`src/rtl/mem_arbiter_if.sv`:
```
// Bundle of the fetch, load/store and memory-side signals shared by the arbiter
// and its environment. The arbiter uses the slave view; requesters and memory use master.
interface mem_arbiter_if;
  logic        if_req;
  logic [31:0] if_addr;
  logic        if_ack;
  logic [31:0] if_rdata;

  logic        ls_req;
  logic        ls_we;
  logic [2:0]  ls_funct3;
  logic [31:0] ls_addr;
  logic [31:0] ls_wdata;
  logic        ls_ack;
  logic [31:0] ls_rdata;
  logic        ls_err;

  logic [31:0] mem_addr;
  logic [31:0] mem_value;
  logic [2:0]  mem_funct3;
  logic        mem_read;
  logic        mem_write;
  logic [31:0] mem_data;

  logic        busy;

  modport slave (
    input  if_req, if_addr, ls_req, ls_we, ls_funct3, ls_addr, ls_wdata, mem_data,
    output if_ack, if_rdata, ls_ack, ls_rdata, ls_err,
           mem_addr, mem_value, mem_funct3, mem_read, mem_write, busy
  );

  modport master (
    output if_req, if_addr, ls_req, ls_we, ls_funct3, ls_addr, ls_wdata, mem_data,
    input  if_ack, if_rdata, ls_ack, ls_rdata, ls_err,
           mem_addr, mem_value, mem_funct3, mem_read, mem_write, busy
  );
endinterface

```
`src/rtl/mem_arbiter.sv`:
```
// Round-robin arbiter between instruction fetch and load/store for one memory port.
// Each grant runs IDLE -> ISSUE -> RESP; every output is registered.
module mem_arbiter #(
  parameter int MEMSIZE = 64
) (
  input  logic         clk,
  input  logic         rst,
  mem_arbiter_if.slave bus
);

  typedef enum logic [1:0] {IDLE, ISSUE, RESP} state_t;

  localparam logic [31:0] ADDR_LIMIT = 32'(MEMSIZE);

  state_t      state_q, state_d;
  logic        last_ls_q, last_ls_d;
  logic        owner_ls_q, owner_ls_d;
  logic        rd_q, rd_d;
  logic        err_q, err_d;

  logic [31:0] mem_addr_q, mem_addr_d;
  logic [31:0] mem_value_q, mem_value_d;
  logic [2:0]  mem_funct3_q, mem_funct3_d;
  logic        mem_read_q, mem_read_d;
  logic        mem_write_q, mem_write_d;
  logic        if_ack_q, if_ack_d;
  logic [31:0] if_rdata_q, if_rdata_d;
  logic        ls_ack_q, ls_ack_d;
  logic [31:0] ls_rdata_q, ls_rdata_d;
  logic        ls_err_q, ls_err_d;
  logic        busy_q, busy_d;

  logic if_in_range;
  logic ls_in_range;
  logic ls_size_ok;
  logic ls_legal;

  // Loads reject funct3 3, 6 and 7; stores accept only byte, half and word.
  assign if_in_range = bus.if_addr < ADDR_LIMIT;
  assign ls_in_range = bus.ls_addr < ADDR_LIMIT;
  assign ls_size_ok  = bus.ls_we ? (bus.ls_funct3 <= 3'd2)
                                 : !((bus.ls_funct3 == 3'd3) || (bus.ls_funct3[2:1] == 2'b11));
  assign ls_legal    = ls_in_range && ls_size_ok;

  always_comb begin
    state_d      = state_q;
    last_ls_d    = last_ls_q;
    owner_ls_d   = owner_ls_q;
    rd_d         = rd_q;
    err_d        = err_q;
    mem_addr_d   = '0;
    mem_value_d  = '0;
    mem_funct3_d = '0;
    mem_read_d   = 1'b0;
    mem_write_d  = 1'b0;
    if_ack_d     = 1'b0;
    if_rdata_d   = '0;
    ls_ack_d     = 1'b0;
    ls_rdata_d   = '0;
    ls_err_d     = 1'b0;
    busy_d       = 1'b0;

    case (state_q)
      IDLE: begin
        // LSU wins when alone, or on a tie when fetch was granted last.
        if (bus.ls_req && (!bus.if_req || !last_ls_q)) begin
          state_d      = ISSUE;
          busy_d       = 1'b1;
          last_ls_d    = 1'b1;
          owner_ls_d   = 1'b1;
          rd_d         = ls_legal && !bus.ls_we;
          err_d        = !ls_legal;
          mem_addr_d   = bus.ls_addr;
          mem_value_d  = bus.ls_wdata;
          mem_funct3_d = bus.ls_funct3;
          mem_read_d   = ls_legal && !bus.ls_we;
          mem_write_d  = ls_legal && bus.ls_we;
        end else if (bus.if_req) begin
          state_d      = ISSUE;
          busy_d       = 1'b1;
          last_ls_d    = 1'b0;
          owner_ls_d   = 1'b0;
          rd_d         = if_in_range;
          err_d        = 1'b0;
          mem_addr_d   = bus.if_addr;
          mem_funct3_d = 3'd2;
          mem_read_d   = if_in_range;
        end
      end
      ISSUE: begin
        state_d = RESP;
        busy_d  = 1'b1;
      end
      RESP: begin
        // Memory data for the ISSUE-cycle strobe is valid during this cycle.
        state_d = IDLE;
        if (owner_ls_q) begin
          ls_ack_d   = 1'b1;
          ls_err_d   = err_q;
          ls_rdata_d = rd_q ? bus.mem_data : '0;
        end else begin
          if_ack_d   = 1'b1;
          if_rdata_d = rd_q ? bus.mem_data : '0;
        end
      end
      default: state_d = IDLE;
    endcase
  end

  always_ff @(posedge clk or posedge rst) begin
    if (rst) begin
      state_q      <= IDLE;
      last_ls_q    <= 1'b0;
      owner_ls_q   <= 1'b0;
      rd_q         <= 1'b0;
      err_q        <= 1'b0;
      mem_addr_q   <= '0;
      mem_value_q  <= '0;
      mem_funct3_q <= '0;
      mem_read_q   <= 1'b0;
      mem_write_q  <= 1'b0;
      if_ack_q     <= 1'b0;
      if_rdata_q   <= '0;
      ls_ack_q     <= 1'b0;
      ls_rdata_q   <= '0;
      ls_err_q     <= 1'b0;
      busy_q       <= 1'b0;
    end else begin
      state_q      <= state_d;
      last_ls_q    <= last_ls_d;
      owner_ls_q   <= owner_ls_d;
      rd_q         <= rd_d;
      err_q        <= err_d;
      mem_addr_q   <= mem_addr_d;
      mem_value_q  <= mem_value_d;
      mem_funct3_q <= mem_funct3_d;
      mem_read_q   <= mem_read_d;
      mem_write_q  <= mem_write_d;
      if_ack_q     <= if_ack_d;
      if_rdata_q   <= if_rdata_d;
      ls_ack_q     <= ls_ack_d;
      ls_rdata_q   <= ls_rdata_d;
      ls_err_q     <= ls_err_d;
      busy_q       <= busy_d;
    end
  end

  assign bus.mem_addr   = mem_addr_q;
  assign bus.mem_value  = mem_value_q;
  assign bus.mem_funct3 = mem_funct3_q;
  assign bus.mem_read   = mem_read_q;
  assign bus.mem_write  = mem_write_q;
  assign bus.if_ack     = if_ack_q;
  assign bus.if_rdata   = if_rdata_q;
  assign bus.ls_ack     = ls_ack_q;
  assign bus.ls_rdata   = ls_rdata_q;
  assign bus.ls_err     = ls_err_q;
  assign bus.busy       = busy_q;

endmodule

```
`src/flat_wrapper.sv`:
```
// flat-port wrapper written by rule: the top's interface ports become plain ports
module mem_arbiter_flat 
#(
  parameter int MEMSIZE = 64
)
  (clk, rst, bus_if_req, bus_if_addr, bus_ls_req, bus_ls_we, bus_ls_funct3, bus_ls_addr, bus_ls_wdata, bus_mem_data, bus_if_ack, bus_if_rdata, bus_ls_ack, bus_ls_rdata, bus_ls_err, bus_mem_addr, bus_mem_value, bus_mem_funct3, bus_mem_read, bus_mem_write, bus_busy);
  mem_arbiter_if bus_i ();
  input  logic clk;
  input  logic rst;
  input wire logic [$bits(bus_i.if_req)-1:0] bus_if_req;
  input wire logic [$bits(bus_i.if_addr)-1:0] bus_if_addr;
  input wire logic [$bits(bus_i.ls_req)-1:0] bus_ls_req;
  input wire logic [$bits(bus_i.ls_we)-1:0] bus_ls_we;
  input wire logic [$bits(bus_i.ls_funct3)-1:0] bus_ls_funct3;
  input wire logic [$bits(bus_i.ls_addr)-1:0] bus_ls_addr;
  input wire logic [$bits(bus_i.ls_wdata)-1:0] bus_ls_wdata;
  input wire logic [$bits(bus_i.mem_data)-1:0] bus_mem_data;
  output wire logic [$bits(bus_i.if_ack)-1:0] bus_if_ack;
  output wire logic [$bits(bus_i.if_rdata)-1:0] bus_if_rdata;
  output wire logic [$bits(bus_i.ls_ack)-1:0] bus_ls_ack;
  output wire logic [$bits(bus_i.ls_rdata)-1:0] bus_ls_rdata;
  output wire logic [$bits(bus_i.ls_err)-1:0] bus_ls_err;
  output wire logic [$bits(bus_i.mem_addr)-1:0] bus_mem_addr;
  output wire logic [$bits(bus_i.mem_value)-1:0] bus_mem_value;
  output wire logic [$bits(bus_i.mem_funct3)-1:0] bus_mem_funct3;
  output wire logic [$bits(bus_i.mem_read)-1:0] bus_mem_read;
  output wire logic [$bits(bus_i.mem_write)-1:0] bus_mem_write;
  output wire logic [$bits(bus_i.busy)-1:0] bus_busy;
  assign bus_i.if_req = bus_if_req;
  assign bus_i.if_addr = bus_if_addr;
  assign bus_i.ls_req = bus_ls_req;
  assign bus_i.ls_we = bus_ls_we;
  assign bus_i.ls_funct3 = bus_ls_funct3;
  assign bus_i.ls_addr = bus_ls_addr;
  assign bus_i.ls_wdata = bus_ls_wdata;
  assign bus_i.mem_data = bus_mem_data;
  assign bus_if_ack = bus_i.if_ack;
  assign bus_if_rdata = bus_i.if_rdata;
  assign bus_ls_ack = bus_i.ls_ack;
  assign bus_ls_rdata = bus_i.ls_rdata;
  assign bus_ls_err = bus_i.ls_err;
  assign bus_mem_addr = bus_i.mem_addr;
  assign bus_mem_value = bus_i.mem_value;
  assign bus_mem_funct3 = bus_i.mem_funct3;
  assign bus_mem_read = bus_i.mem_read;
  assign bus_mem_write = bus_i.mem_write;
  assign bus_busy = bus_i.busy;
  mem_arbiter #(.MEMSIZE(MEMSIZE)) u_core (.clk(clk), .rst(rst), .bus(bus_i));
endmodule
```
`config.mk`:
```
export PLATFORM = asap7
export DESIGN_NAME = mem_arbiter_flat
export DESIGN_NICKNAME = d
export VERILOG_FILES = /design/src/rtl/mem_arbiter_if.sv /design/src/rtl/mem_arbiter.sv /design/src/flat_wrapper.sv
export SDC_FILE = /design/constraint.sdc
export NUM_CORES = 1
export LEC_CHECK = 0
export ABC_CLOCK_PERIOD_IN_PS = 317
export BUFFER_PORTS_ARGS = -buffer_cell BUFx2_ASAP7_75t_R
export CORE_ASPECT_RATIO = 1.25
export CORE_MARGIN = 0.5
export CORE_UTILIZATION = 40
export CORNER = BC
export CTS_BUF_LIST = BUFx2_ASAP7_75t_R BUFx4_ASAP7_75t_R BUFx8_ASAP7_75t_R
export DETAILED_ROUTE_END_ITERATION = 8
export PLACE_DENSITY_LB_ADDON = 0.08
export RECOVER_POWER = 25
export REMOVE_ABC_BUFFERS = 1
export SLEW_MARGIN = 20
export SYNTH_ARGS = -nofsm -noshare
export SYNTH_HDL_FRONTEND = slang
export SYNTH_SLANG_ARGS = --single-unit
```
`constraint.sdc`:
```
# times in ps, capacitances in fF
create_clock -name clk -period 317 [get_ports clk]
set_clock_uncertainty 5 [all_clocks]
set_input_delay 15.85 -clock clk [delete_from_list [all_inputs] [get_ports clk]]
set_output_delay 15.85 -clock clk [all_outputs]
set_load 5 [all_outputs]
```
== Word-level counts from Yosys, hierarchy flattened ==
Cells that the tools add are included.

* Flip-flop bits (word level): 142
* Latch bits: 0
* Memory bits (writable): 0
* ROM bits: 0
* Input bits: 136
* Output and inout bits: 137
* Word-level logic and storage cells: 73
* Memories kept: 0

* Add/subtract/negate cells: 0
* Multiply operators: 0
* Div/mod/pow operators: 0
* Magnitude comparators: 3
* Equality and inequality tests: 5
* Shift operators: 0
* Multiplexer cells: 36
* Bitwise operators: 0
* Reduce and logical (&&, ||, !) cells: 14

{| class="wikitable"
|+ Operators by type and width
! cell !! count
|-
| two-way mux 32 bit || 10
|-
| < comparator 32 x 7 -> 1 bit, second input constant || 2
|-
| two-way mux 1 bit || 19
|-
| two-way mux 2 bit || 3
|-
| two-way mux 3 bit || 2
|-
| logical NOT 1 bit || 5
|-
| equality test 2 bit, second input constant || 2
|-
| logical AND 1 bit || 4
|-
| case mux 2 bit (2 select lines) || 1
|-
| equality test 3 x 2 -> 1 bit, second input constant || 1
|-
| less-or-equal comparator 3 x 2 -> 1 bit, second input constant || 1
|-
| != test 3 x 2 -> 1 bit, second input constant || 1
|-
| equality test 2 x 1 -> 1 bit, second input constant || 1
|-
| logical NOT 2 bit || 1
|-
| logical OR 1 bit || 2
|-
| case mux 1 bit (2 select lines) || 1
|-
| AND reduction 2 bit || 1
|-
| nonzero test 2 bit || 1
|}

== Depth between registers and ports, before layout ==
Gate-level depths: netlist of the first run.

* Word-level depth: 8
* Depth in mapped cells: 6
* Depth with buffers taken out: 5

== Worst setup path before layout of the first run ==
Ideal clock, no wire load.

* Path kind: reg-to-reg
* Start point: register u_core.last_ls_q
* End point: register u_core.mem_funct3_q[0], in the netlist u_core.bus.mem_funct3[0]
* Library setup time: 14.6 ps
* Data arrival time: 151.4 ps
* Data required time: 297.4 ps
* Slack: 145.9 ps
* Cell stages (with the launch flop): 6
* Buffers on the path: 2
* Period minus slack after synthesis: 171.1 ps
* Cells stage by stage: DFFASRHQNx1 > OA21x2 > AND3x1 > BUFx2 > BUFx2 > AND2x2

* Cells in the longest elaborated chain, start to end: 5

{| class="wikitable"
|+ RTL lines
! item !! RTL line !! RTL
|-
| from (decl) || mem_arbiter.sv:16 || <nowiki>logic last_ls_q, last_ls_d;</nowiki>
|-
| from (signal assigned) || mem_arbiter.sv:130 || <nowiki>last_ls_q <= last_ls_d;</nowiki>
|-
| logical NOT 1 bit || mem_arbiter.sv:66 || <nowiki>if (bus.ls_req && (!bus.if_req || !last_ls_q)) begin</nowiki>
|-
| logical OR 1 bit || mem_arbiter.sv:66 ||
|-
| logical AND 1 bit || mem_arbiter.sv:66 ||
|-
| two-way mux 3 bit || mem_arbiter.sv:66 ||
|-
| two-way mux 3 bit || mem_arbiter.sv:63 || <nowiki>case (state_q)</nowiki>
|-
| named net u_core.mem_funct3_d[0] || mem_arbiter.sv:23 || <nowiki>logic [2:0] mem_funct3_q, mem_funct3_d;</nowiki>
|-
| to (signal assigned) || mem_arbiter.sv:136 || <nowiki>mem_funct3_q <= mem_funct3_d;</nowiki>
|-
| to (decl) || mem_arbiter.sv:23 ||
|}

The timed path passes the listed nets, and every way through them passes these cells.
A chain may end at the register's enable or synchronous reset.

== Worst setup path after layout of the first run ==
* Start point: register u_core.last_ls_q
* End point: register u_core.mem_addr_q[21], in the netlist u_core.bus.mem_addr[21]

* Cells in the longest elaborated chain, start to end: 5

{| class="wikitable"
|+ RTL lines
! item !! RTL line !! RTL
|-
| logical NOT 1 bit || mem_arbiter.sv:66 ||
|-
| logical OR 1 bit || mem_arbiter.sv:66 ||
|-
| logical AND 1 bit || mem_arbiter.sv:66 ||
|-
| two-way mux 32 bit || mem_arbiter.sv:66 ||
|-
| two-way mux 32 bit || mem_arbiter.sv:63 ||
|-
| named net u_core.mem_addr_d[21] || mem_arbiter.sv:21 || <nowiki>logic [31:0] mem_addr_q, mem_addr_d;</nowiki>
|-
| to (signal assigned) || mem_arbiter.sv:134 || <nowiki>mem_addr_q <= mem_addr_d;</nowiki>
|-
| to (decl) || mem_arbiter.sv:21 ||
|}

The timed path passes the listed nets, and every way through them passes these cells.

==> summary.txt, run 1 <==
Outcome
  • Outcome: complete, no violations

Die
  • Ports: between 200 and 300
  • Die X: approximately 14 µm
  • Initial core utilization: 0.407
  • Die H: around 17 µm
  • Die area: 237 µm²
  • Placeable Area: approximately 200 µm²
  • Number of cell rows: between 50 and 60

Drt
  • M4 wire length: a little over 200 µm
  • Detailed Routing Iterations Pass 1: 3
  • Post-route DRC violation count: 0
  • Detailed Route WL: 2.16 mm
  • DR vias/cell: between 5 and 6
  • DR WL/cell: approximately 1.4 µm
  • Routed length on M2: about 640 µm
  • DR iter-0 viols: 128
  • M3 Wirelength: roughly 1.2 mm
  • Antenna-violating nets left: 0
  • DR vias: a little under 8,000

Clock tree
  • Post-CTS Setup Inserts: 0
  • Clk slew on worst S/H paths: around 14 ps
  • Clk root buf: BUFx4
  • Worst-Skew Late Latency: 57 ps
  • Post-CTS sizing: 0
  • Hold buffer count at cts: 220
  • CTS Buffer Depth: 2
  • Clock sink count: 142
  • # H-tree levels: 4
  • CTS tree: built
  • CTS buffer count: 17

Layout
  • Final core occ: 0.721
  • Most frequent cells in the layout: 705 x BUFx2, 146 x INVx1, 142 x DFFASRHQNx1, 142 x TIEHIx1, 100 x AND2x2
  • Most common cell after layout, fill and taps aside: BUFx2
  • Nets: 1,527
  • Layout Area Growth over Synthesis: 77.2%
  • Share of cells above drive strength 1: 0.607
  • ANT cells: 0

STA
  • Final setup viols: 0
  • Slew Limit Fails: 0
  • Fmax: about 4800 MHz
  • TNS Setup: 0 ps
  • Period utilisation layout: 0.660
  • Hold Fails Final Rpt: 0
  • Slew headroom: 0.499
  • Worst Tran Pin Value: 160 ps
  • Min cycle time layout: 209 ps
  • RSZ-0062 raised after global routing: false

Critical path
  • WP data required: 355 ps
  • Crit start category: register
  • CP Max Fanout: 33
  • CP endpoint kind: register
  • Reg-to-reg slack, setup: around 110 ps
  • CP Class: register to register
  • Crit path DAT: around 250 ps
  • Cells on worst reg2reg path: 7
  • Reg-to-reg startpoint: u_core.last_ls_q$_DFFE_PP0P_
  • Capture point of the worst reg-to-reg path: u_core.bus.mem_addr[21]$_DFF_PP0_

Min path
  • Hold depth: 5
  • HP Class: input pin to register
  • HP Start: bus_ls_addr[9]
  • Hold EP: u_core.bus.mem_addr[9]$_DFF_PP0_

Pwr
  • Maximum VDD drop: ~0.0045 V
  • Power per cell area: approximately 15,000 mW/mm²
  • Leakage: just over 70 nW

Yosys
  • Mean Syn Cell Area: between 0.15 and 0.2 µm²
  • Post-Syn Instances: around 550
  • Main synth FF type: DFFASRHQNx1
  • Ys Warns: 1
  • Fraction of registers with async set/reset: 1.00
  • Seq/Total Area, Yosys: 0.649
  • FF+latch count, synth: approximately 140
  • Library cells used by synthesis: 16
  • Cell Area, Synth: approximately 83 µm²

Global route
  • Largest net degree at the start of global routing: 65
  • Vias in the first global route: 6,845
  • GRT overflow: 0
  • First-pass GRT wire length: 3.03 mm
  • Overall routing resource usage: 0.0999

Placement
  • Detail Placement HPWL: 1.29 mm
  • # port buffers: 272
  • GPL Wtd Cong: approximately 0.57

Run
  • Maxcap violations: 0
## where the power goes
part / internal (mW) / leakage, nW / switching (mW)
Combinational: 0.441 / 53.7 / 0.524
Clock: 0.261 / 3.34 / 0.272
Sequential: 0.624 / 14.6 / 0.0413
Total: 1.33 / 71.7 / 0.837
## worst max-delay path by stage
stage	slack, ps	depth (start not counted)	to	from
3_3_place_gp	128	4	u_core.bus.mem_value[25]$_DFF_PP0_	u_core.last_ls_q$_DFFE_PP0P_
2_1_floorplan	31	1	u_core.bus.busy$_DFF_PP0_	rst
4_1_cts	113	5	u_core.bus.mem_value[15]$_DFF_PP0_	u_core.last_ls_q$_DFFE_PP0P_
3_5_place_dp	127	4	u_core.bus.mem_value[28]$_DFF_PP0_	u_core.last_ls_q$_DFFE_PP0P_
5_1_grt	103	5	u_core.bus.mem_value[21]$_DFF_PP0_	u_core.last_ls_q$_DFFE_PP0P_
6_report	108	7	u_core.bus.mem_addr[21]$_DFF_PP0_	u_core.last_ls_q$_DFFE_PP0P_
## kinds of logic (layout without fill, tap and decap cells)
kind of cell,Yosys count,in the layout,synth area share
DFF,142,142,0.649
and+or+nand+nor,189,189,0.203
other,1,142,0.000527
AOI/OAI and AO/OA,42,42,0.0466
buffers and inverters,173,887,0.101
## stage by stage
| stage | hold WS (ps) | setup WS, ps | instance area [µm²] | cells | power (mW) |
|---|---|---|---|---|---|
| 2_1_floorplan | 10.2 | 30.8 | 87.1 | 661 | 1.21 |
| 3_3_place_gp | 23.4 | 128 | 111 | 1060 | 1.44 |
| 3_5_place_dp | 23.6 | 127 | 111 | 1060 | 1.44 |
| 4_1_cts | -37.8 | 113 | 132 | 1310 | 2.05 |
| 5_1_grt | 0.204 | 103 | 147 | 1520 | 2.23 |
| 6_report | 2.44 | 108 | 147 | 1520 | 2.16 |
## sequential cells by signal, indices dropped and copies added (netlist names)
signal,count
u_core.rd_q,1
u_core.bus.mem_write,1
u_core.err_q,1
u_core.last_ls_q,1
u_core.bus.busy,1
u_core.bus.ls_rdata,32
u_core.bus.ls_err,1
u_core.bus.mem_value,32
u_core.bus.mem_read,1
u_core.state_q,2
u_core.bus.if_ack,1
u_core.bus.if_rdata,32
u_core.bus.mem_addr,32
u_core.bus.ls_ack,1
u_core.bus.mem_funct3,3
## synthesized netlist by cell type, types with 2 or more instances
| cell | number | area share |
|---|---|---|
| OAI21x1 | 2 | 0.0028 |
| BUFx2 | 27 | 0.024 |
| AO21x1 | 34 | 0.036 |
| OR4x1 | 11 | 0.014 |
| AND2x2 | 100 | 0.11 |
| OA21x2 | 4 | 0.0049 |
| INVx1 | 146 | 0.077 |
| DFFASRHQNx1 | 142 | 0.65 |
| AND3x1 | 69 | 0.073 |
| OR5x1 | 4 | 0.0056 |
| OR2x2 | 3 | 0.0032 |
## layout make-up
class | count | area, µm²
sequential | 142 | 53.8
inverter | 146 | 6.39
clock buffer | 17 | 2.90
timing repair buffer | 711 | 52.0
multi-input combinational | 231 | 20.7
fill | 1035 | 56.9
clock inverter | 13 | 1.53
tie | 142 | 6.21
tap | 118 | 3.44
## critical path, cell delays in order (launching register included)
cell and delay, ps:
DFFASRHQNx1 51, OA21x2 23, BUFx3 27, AND2x2 25, AO21x1 12, BUFx2 13, AND2x2 13, BUFx2 13
## metal layers
layer	vias up	track usage	share of wire
M2	4062	0.193	0.30
M1	3172	-	-
M6	0	0	0
M7	-	0	0
M4	166	0.0402	0.094
M5	0	0.0371	0.046
M3	537	0.219	0.56
Note: power is estimated with default switching activity, not from simulation.
==> inputs of run 2 (changes only) <==
--- a/config.mk
+++ b/config.mk
@@ -5,7 +5,7 @@
 export SDC_FILE = /design/constraint.sdc
 export NUM_CORES = 1
 export LEC_CHECK = 0
-export ABC_CLOCK_PERIOD_IN_PS = 317
+export ABC_CLOCK_PERIOD_IN_PS = 210
 export BUFFER_PORTS_ARGS = -buffer_cell BUFx2_ASAP7_75t_R
 export CORE_ASPECT_RATIO = 1.25
 export CORE_MARGIN = 0.5
==> constraint.sdc (replaced) <==
# times in ps, capacitances in fF
create_clock -name clk -period 210 [get_ports clk]
set_clock_uncertainty 5 [all_clocks]
set_input_delay 10.5 -clock clk [delete_from_list [all_inputs] [get_ports clk]]
set_output_delay 10.5 -clock clk [all_outputs]
set_load 5 [all_outputs]
==> summary.txt, run 2 (synthesized netlist as in run 1, its figures left out) <==
STA
  • RSZ-0062 raised after global routing: false
  • Slew Limit Fails: 0
  • Fmax: around 5000 MHz
  • Period utilisation layout: 0.946
  • Slew headroom: 0.635
  • Worst hold-check slack: between 4 and 5 ps
  • TNS Setup: 0 ps
  • Min cycle time layout: between 150 and 200 ps
  • Final setup viols: 0
  • Worst Tran Pin Value: between 100 and 150 ps
  • Hold Fails Final Rpt: 0

Critical path
  • CP endpoint kind: register
  • Crit path buf inv count: 3
  • Slowest CP cell: DFFASRHQNx1
  • CP top delay family: flip-flops
  • Crit start category: register
  • CP Max Fanout: 33
  • CP max stage delay: 51 ps
  • Cells on worst reg2reg path: 7
  • CP Depth: 7
  • Crit path top cell by count: BUFx2
  • Crit path DAT: ~240 ps
  • CP Class: register to register
  • Cells along the critical path: OA21x2 -> BUFx6f -> OR4x1 -> OAI21x1 -> BUFx2 -> AND2x2 -> BUFx2
  • WP data required: approximately 250 ps

Pwr
  • Power per cell area: 22,300 mW/mm²
  • Maximum VDD drop: 0.00698 V
  • Leakage: approximately 73 nW
  • Total power: 3.31 mW

Drt
  • Post-route DRC violation count: 0
  • Detailed Route WL: roughly 2.2 mm
  • DR iter-0 viols: between 100 and 150
  • Antenna-violating nets left: 0
  • DR vias/cell: slightly above 5
  • DR WL/cell: 1.41 µm
  • Detailed Routing Iterations Pass 1: 3
  • DR vias: between 7,000 and 8,000

Layout
  • Most common cell after layout, fill and taps aside: BUFx2
  • Most frequent cells in the layout: 719 x BUFx2, 146 x INVx1, 142 x DFFASRHQNx1, 142 x TIEHIx1, 100 x AND2x2
  • Fillers: roughly 1,000
  • Nets: about 1,500
  • Storage cell area: 53.8 µm²
  • Share of cells above drive strength 1: 0.612
  • ANT cells: 0
  • Multi-input gate area: around 21 µm²
  • Layout Area Growth over Synthesis: 79.2%

Clock tree
  • CTS Buffer Depth: 2
  • Post-CTS sizing: 0
  • CTS tree: built
  • CTS buffer count: 17
  • Clk root buf: BUFx4
  • Worst-Skew Late Latency: about 56 ps
  • # H-tree levels: 4
  • Clk slew on worst S/H paths: about 13 ps
  • Clock sink count: between 100 and 150

Placement
  • # port buffers: 272
  • Detail Placement HPWL: roughly 1.3 mm
  • GPL Wtd Cong: ~0.56

Min path
  • HP Class: input pin to register
  • Hold depth: 6

Die
  • Placeable Area: around 200 µm²
  • Ports: between 200 and 300
  • Initial core utilization: 0.407
  • Die H: ~17 µm
  • Die X: about 14 µm
  • Number of cell rows: between 50 and 60
  • Die area: about 240 µm²

Global route
  • Largest net degree at the start of global routing: 42
  • First-pass GRT wire length: 3.08 mm
  • GRT overflow: 0
  • Overall routing resource usage: 0.102
  • Vias in the first global route: 6,932

Run
  • Maxcap violations: 0

Outcome
  • Outcome: complete, no violations
[run 2: cell count changes in the layout (fill, tap and decap cells not counted)]
cell    before  now
BUFx2      705  719
BUFx3        5    4
BUFx6f       1    6
INVx2        1    2
INVx3        6    4
INVx4        1    2
[run 2: final timing paths]
path                                              start                          endpoint  slack, ps
max                        u_core.last_ls_q$_DFFE_PP0P_     u_core.bus.mem_read$_DFF_PP0_         11
min                                     bus_ls_addr[28]    u_core.bus.mem_write$_DFF_PP0_          5
max reg2reg                u_core.last_ls_q$_DFFE_PP0P_     u_core.bus.mem_read$_DFF_PP0_         11
min reg2reg                    u_core.err_q$_DFFE_PP0P_       u_core.bus.ls_err$_DFF_PP0_         41
max in group asynchronous                           rst  u_core.bus.ls_rdata[2]$_DFF_PP0_        132
min in group asynchronous                           rst    u_core.bus.mem_write$_DFF_PP0_         20
[run 2: metal layers]
metal  wire (µm)  part of all wire  track usage
M2           656              0.30        0.193
M3          1240              0.57        0.229
M4           190             0.088       0.0431
M5            84             0.039       0.0331
M6             0                 0            0
M7             0                 0            0
[run 2: metrics by stage]
step / cell area (µm²) / setup WS (ps) / cells / util
final: 149 / 11.3 / 1538 / 0.729
after global placement: 112 / 41.4 / 1066 / 0.551
after floorplan: 87.1 / -70.8 / 661 / -
after global routing: 149 / 6.12 / 1538 / 0.729
after CTS: 133 / 27.8 / 1317 / 0.652
after detailed placement: 112 / 40.6 / 1066 / 0.551
[run 2: cell type report]
type                            instances  area share
Sequential cell                       142       0.362
Timing Repair Buffer                  729       0.361
Multi-Input combinational cell        231       0.139
Inverter                              146      0.0430
Tie cell                              142      0.0418
Tap cell                              118      0.0231
Clock buffer                           17      0.0195
Clock inverter                         13      0.0103
[run 2: tightest hold or removal path, stage by stage]
cell	delay [ps]
BUFx2	11
OR4x2	11
OR4x1	15
INVx1	6
AND3x2	12
BUFx2	12
[run 2: where the power goes]
| group | total (mW) | switching [mW] | internal [mW] |
|---|---|---|---|
| Sequential | 1.00 | 0.0626 | 0.941 |
| Clock | 0.805 | 0.411 | 0.394 |
| Combinational | 1.51 | 0.801 | 0.705 |
| Total | 3.31 | 1.27 | 2.04 |
[run 2: what timing repair did]
item,CTS,global route
hold buffers,221,221
endpoints found under the hold margin,173,115
setup buffers,0,0
==> inputs of run 3 (changes only) <==
--- a/config.mk
+++ b/config.mk
@@ -5,13 +5,11 @@
 export SDC_FILE = /design/constraint.sdc
 export NUM_CORES = 1
 export LEC_CHECK = 0
-export ABC_CLOCK_PERIOD_IN_PS = 210
-export BUFFER_PORTS_ARGS = -buffer_cell BUFx2_ASAP7_75t_R
+export BUFFER_PORTS_ARGS = -buffer_cell BUFx4_ASAP7_75t_R
 export CORE_ASPECT_RATIO = 1.25
 export CORE_MARGIN = 0.5
 export CORE_UTILIZATION = 40
 export CORNER = BC
-export CTS_BUF_LIST = BUFx2_ASAP7_75t_R BUFx4_ASAP7_75t_R BUFx8_ASAP7_75t_R
 export DETAILED_ROUTE_END_ITERATION = 8
 export PLACE_DENSITY_LB_ADDON = 0.08
 export RECOVER_POWER = 25
==> summary.txt, run 3 (synthesized netlist as in run 1, its figures left out) <==
Outcome
  • Outcome: complete, no violations

STA
  • Slew Limit Fails: 0
  • RSZ-0062 raised after global routing: false
  • Slew headroom: 0.612
  • Hold Fails Final Rpt: 0
  • Worst Tran Pin Value: approximately 120 ps
  • Period utilisation layout: 0.929
  • Final setup viols: 0
  • TNS Setup: 0 ps
  • Final WS setup: 15.0 ps
  • Fmax: just over 5000 MHz
  • Min cycle time layout: 195 ps

Run
  • Maxcap violations: 0

Pwr
  • Seq pwr share: 0.275
  • Total power: between 3 and 4 mW
  • Clock share of power: 0.276
  • Sw frac: 0.354
  • Leakage: 83.5 nW
  • Internal: roughly 2.4 mW
  • Combinational Power Share: 0.449
  • NetSw: roughly 1.3 mW
  • Power per cell area: 23,200 mW/mm²
  • Maximum VDD drop: ~0.0064 V

Die
  • Placeable Area: just over 200 µm²
  • Die H: 17.1 µm
  • Ports: 273
  • Die area: between 200 and 250 µm²
  • Initial core utilization: 0.407
  • Die X: 13.9 µm
  • Number of cell rows: 59

Layout
  • Post-route design area: around 160 µm²
  • Most common cell after layout, fill and taps aside: BUFx2
  • Nets: 1,543
  • Final core occ: 0.772
  • Share of cells above drive strength 1: 0.612
  • ANT cells: 0
  • Fillers: between 900 and 1,000
  • Layout Area Growth over Synthesis: 89.6%
  • Most frequent cells in the layout: 448 x BUFx2, 273 x BUFx4, 146 x INVx1, 142 x DFFASRHQNx1, 142 x TIEHIx1

Clock tree
  • CTS Buffer Depth: 2
  • CTS buffer count: 17
  • CTS tree: built
  • Clk slew on worst S/H paths: between 10 and 15 ps
  • # H-tree levels: 4
  • Clock sink count: 142
  • Clk root buf: BUFx4
  • Worst-Skew Late Latency: ~60 ps
  • Post-CTS sizing: 0

Drt
  • Post-route DRC violation count: 0
  • DR vias: just under 8,000
  • DR vias/cell: slightly above 5
  • DR iter-0 viols: between 100 and 150
  • Detailed Route WL: between 2 and 2.5 mm
  • Detailed Routing Iterations Pass 1: 4
  • DR WL/cell: between 1 and 1.5 µm
  • Antenna-violating nets left: 0

Min path
  • Hold depth: 5
  • HP Start: bus_ls_req
  • HP Class: input pin to register
  • Hold EP: u_core.bus.mem_funct3[1]$_DFF_PP0_

Global route
  • Vias in the first global route: between 6,000 and 7,000
  • Overall routing resource usage: 0.103
  • GRT overflow: 0
  • Largest net degree at the start of global routing: 42
  • First-pass GRT wire length: ~3.1 mm

Placement
  • # port buffers: about 270
  • Pre-CTS WS: around 35 ps
  • Area after DPL: between 100 and 150 µm²
  • GPL Wtd Cong: approximately 0.55
  • Detail Placement HPWL: ~1.3 mm

Critical path
  • Crit path DAT: 236 ps
  • WP data required: between 200 and 300 ps
  • Cells on worst reg2reg path: 7
  • Crit start category: register
  • Reg-to-reg startpoint: u_core.last_ls_q$_DFFE_PP0P_
  • CP endpoint kind: register
  • Capture point of the worst reg-to-reg path: u_core.bus.mem_addr[2]$_DFF_PP0_
  • CP Class: register to register
  • CP Max Fanout: 33
  • Reg-to-reg slack, setup: approximately 15 ps
## run 3: critical path, cell delays in order (launching register included)
cell	delay, ps
DFFASRHQNx1	50
OA21x2	24
BUFx6f	19
AND2x2	21
AO21x1	11
BUFx2	13
AND2x2	14
BUFx2	12
## run 3: how the worst max path moves through the flow
stage	cells past startpoint	end	startpoint
2_1_floorplan	1	u_core.bus.busy$_DFF_PP0_	rst
3_3_place_gp	6	u_core.rd_q$_DFFE_PP0P_	bus_ls_addr[20]
3_5_place_dp	6	u_core.rd_q$_DFFE_PP0P_	bus_ls_addr[20]
4_1_cts	5	u_core.bus.if_rdata[22]$_DFF_PP0_	u_core.state_q[1]$_DFFE_PP0P_
5_1_grt	6	u_core.bus.mem_addr[2]$_DFF_PP0_	u_core.last_ls_q$_DFFE_PP0P_
6_report	7	u_core.bus.mem_addr[2]$_DFF_PP0_	u_core.last_ls_q$_DFFE_PP0P_
## run 3: layer usage
metal	GRT usage	wire length, µm
M6	0	0
M4	0.0489	216
M7	0	0
M5	0.0360	84
M2	0.197	665
M3	0.225	1240
## run 3: repair_timing
item / 4_1_cts / 5_1_grt
hold buffers: 221 / 222
endpoints found under the hold margin: 248 / 71
setup buffers: 0 / 0
## run 3: power by group through the flow
stage	Combinational [mW]	Clock (mW)	Sequential, mW
after global placement	1.31	0	1.02
after floorplan	0.814	0	1.02
after global routing	1.70	1.05	1.01
final	1.64	1.01	1.00
after detailed placement	1.32	0	1.02
after CTS	1.43	1.02	1.00
## run 3: layout make-up
cell class                 count  area (µm²)  area share
timing repair buffer         727        61.5       0.391
tap                          118        3.44      0.0219
clock inverter                10        1.12     0.00714
tie                          142        6.21      0.0395
inverter                     146        6.39      0.0406
multi-input combinational    231        20.7       0.132
sequential                   142        53.8       0.342
clock buffer                  21        4.14      0.0263
## run 3: metrics by stage
stage	instances	hold WS [ps]
floorplan	661	4.83
global placement	1063	22.6
detailed placement	1063	22.7
CTS	1315	-40.3
global route	1537	4.05
finish	1537	6.06
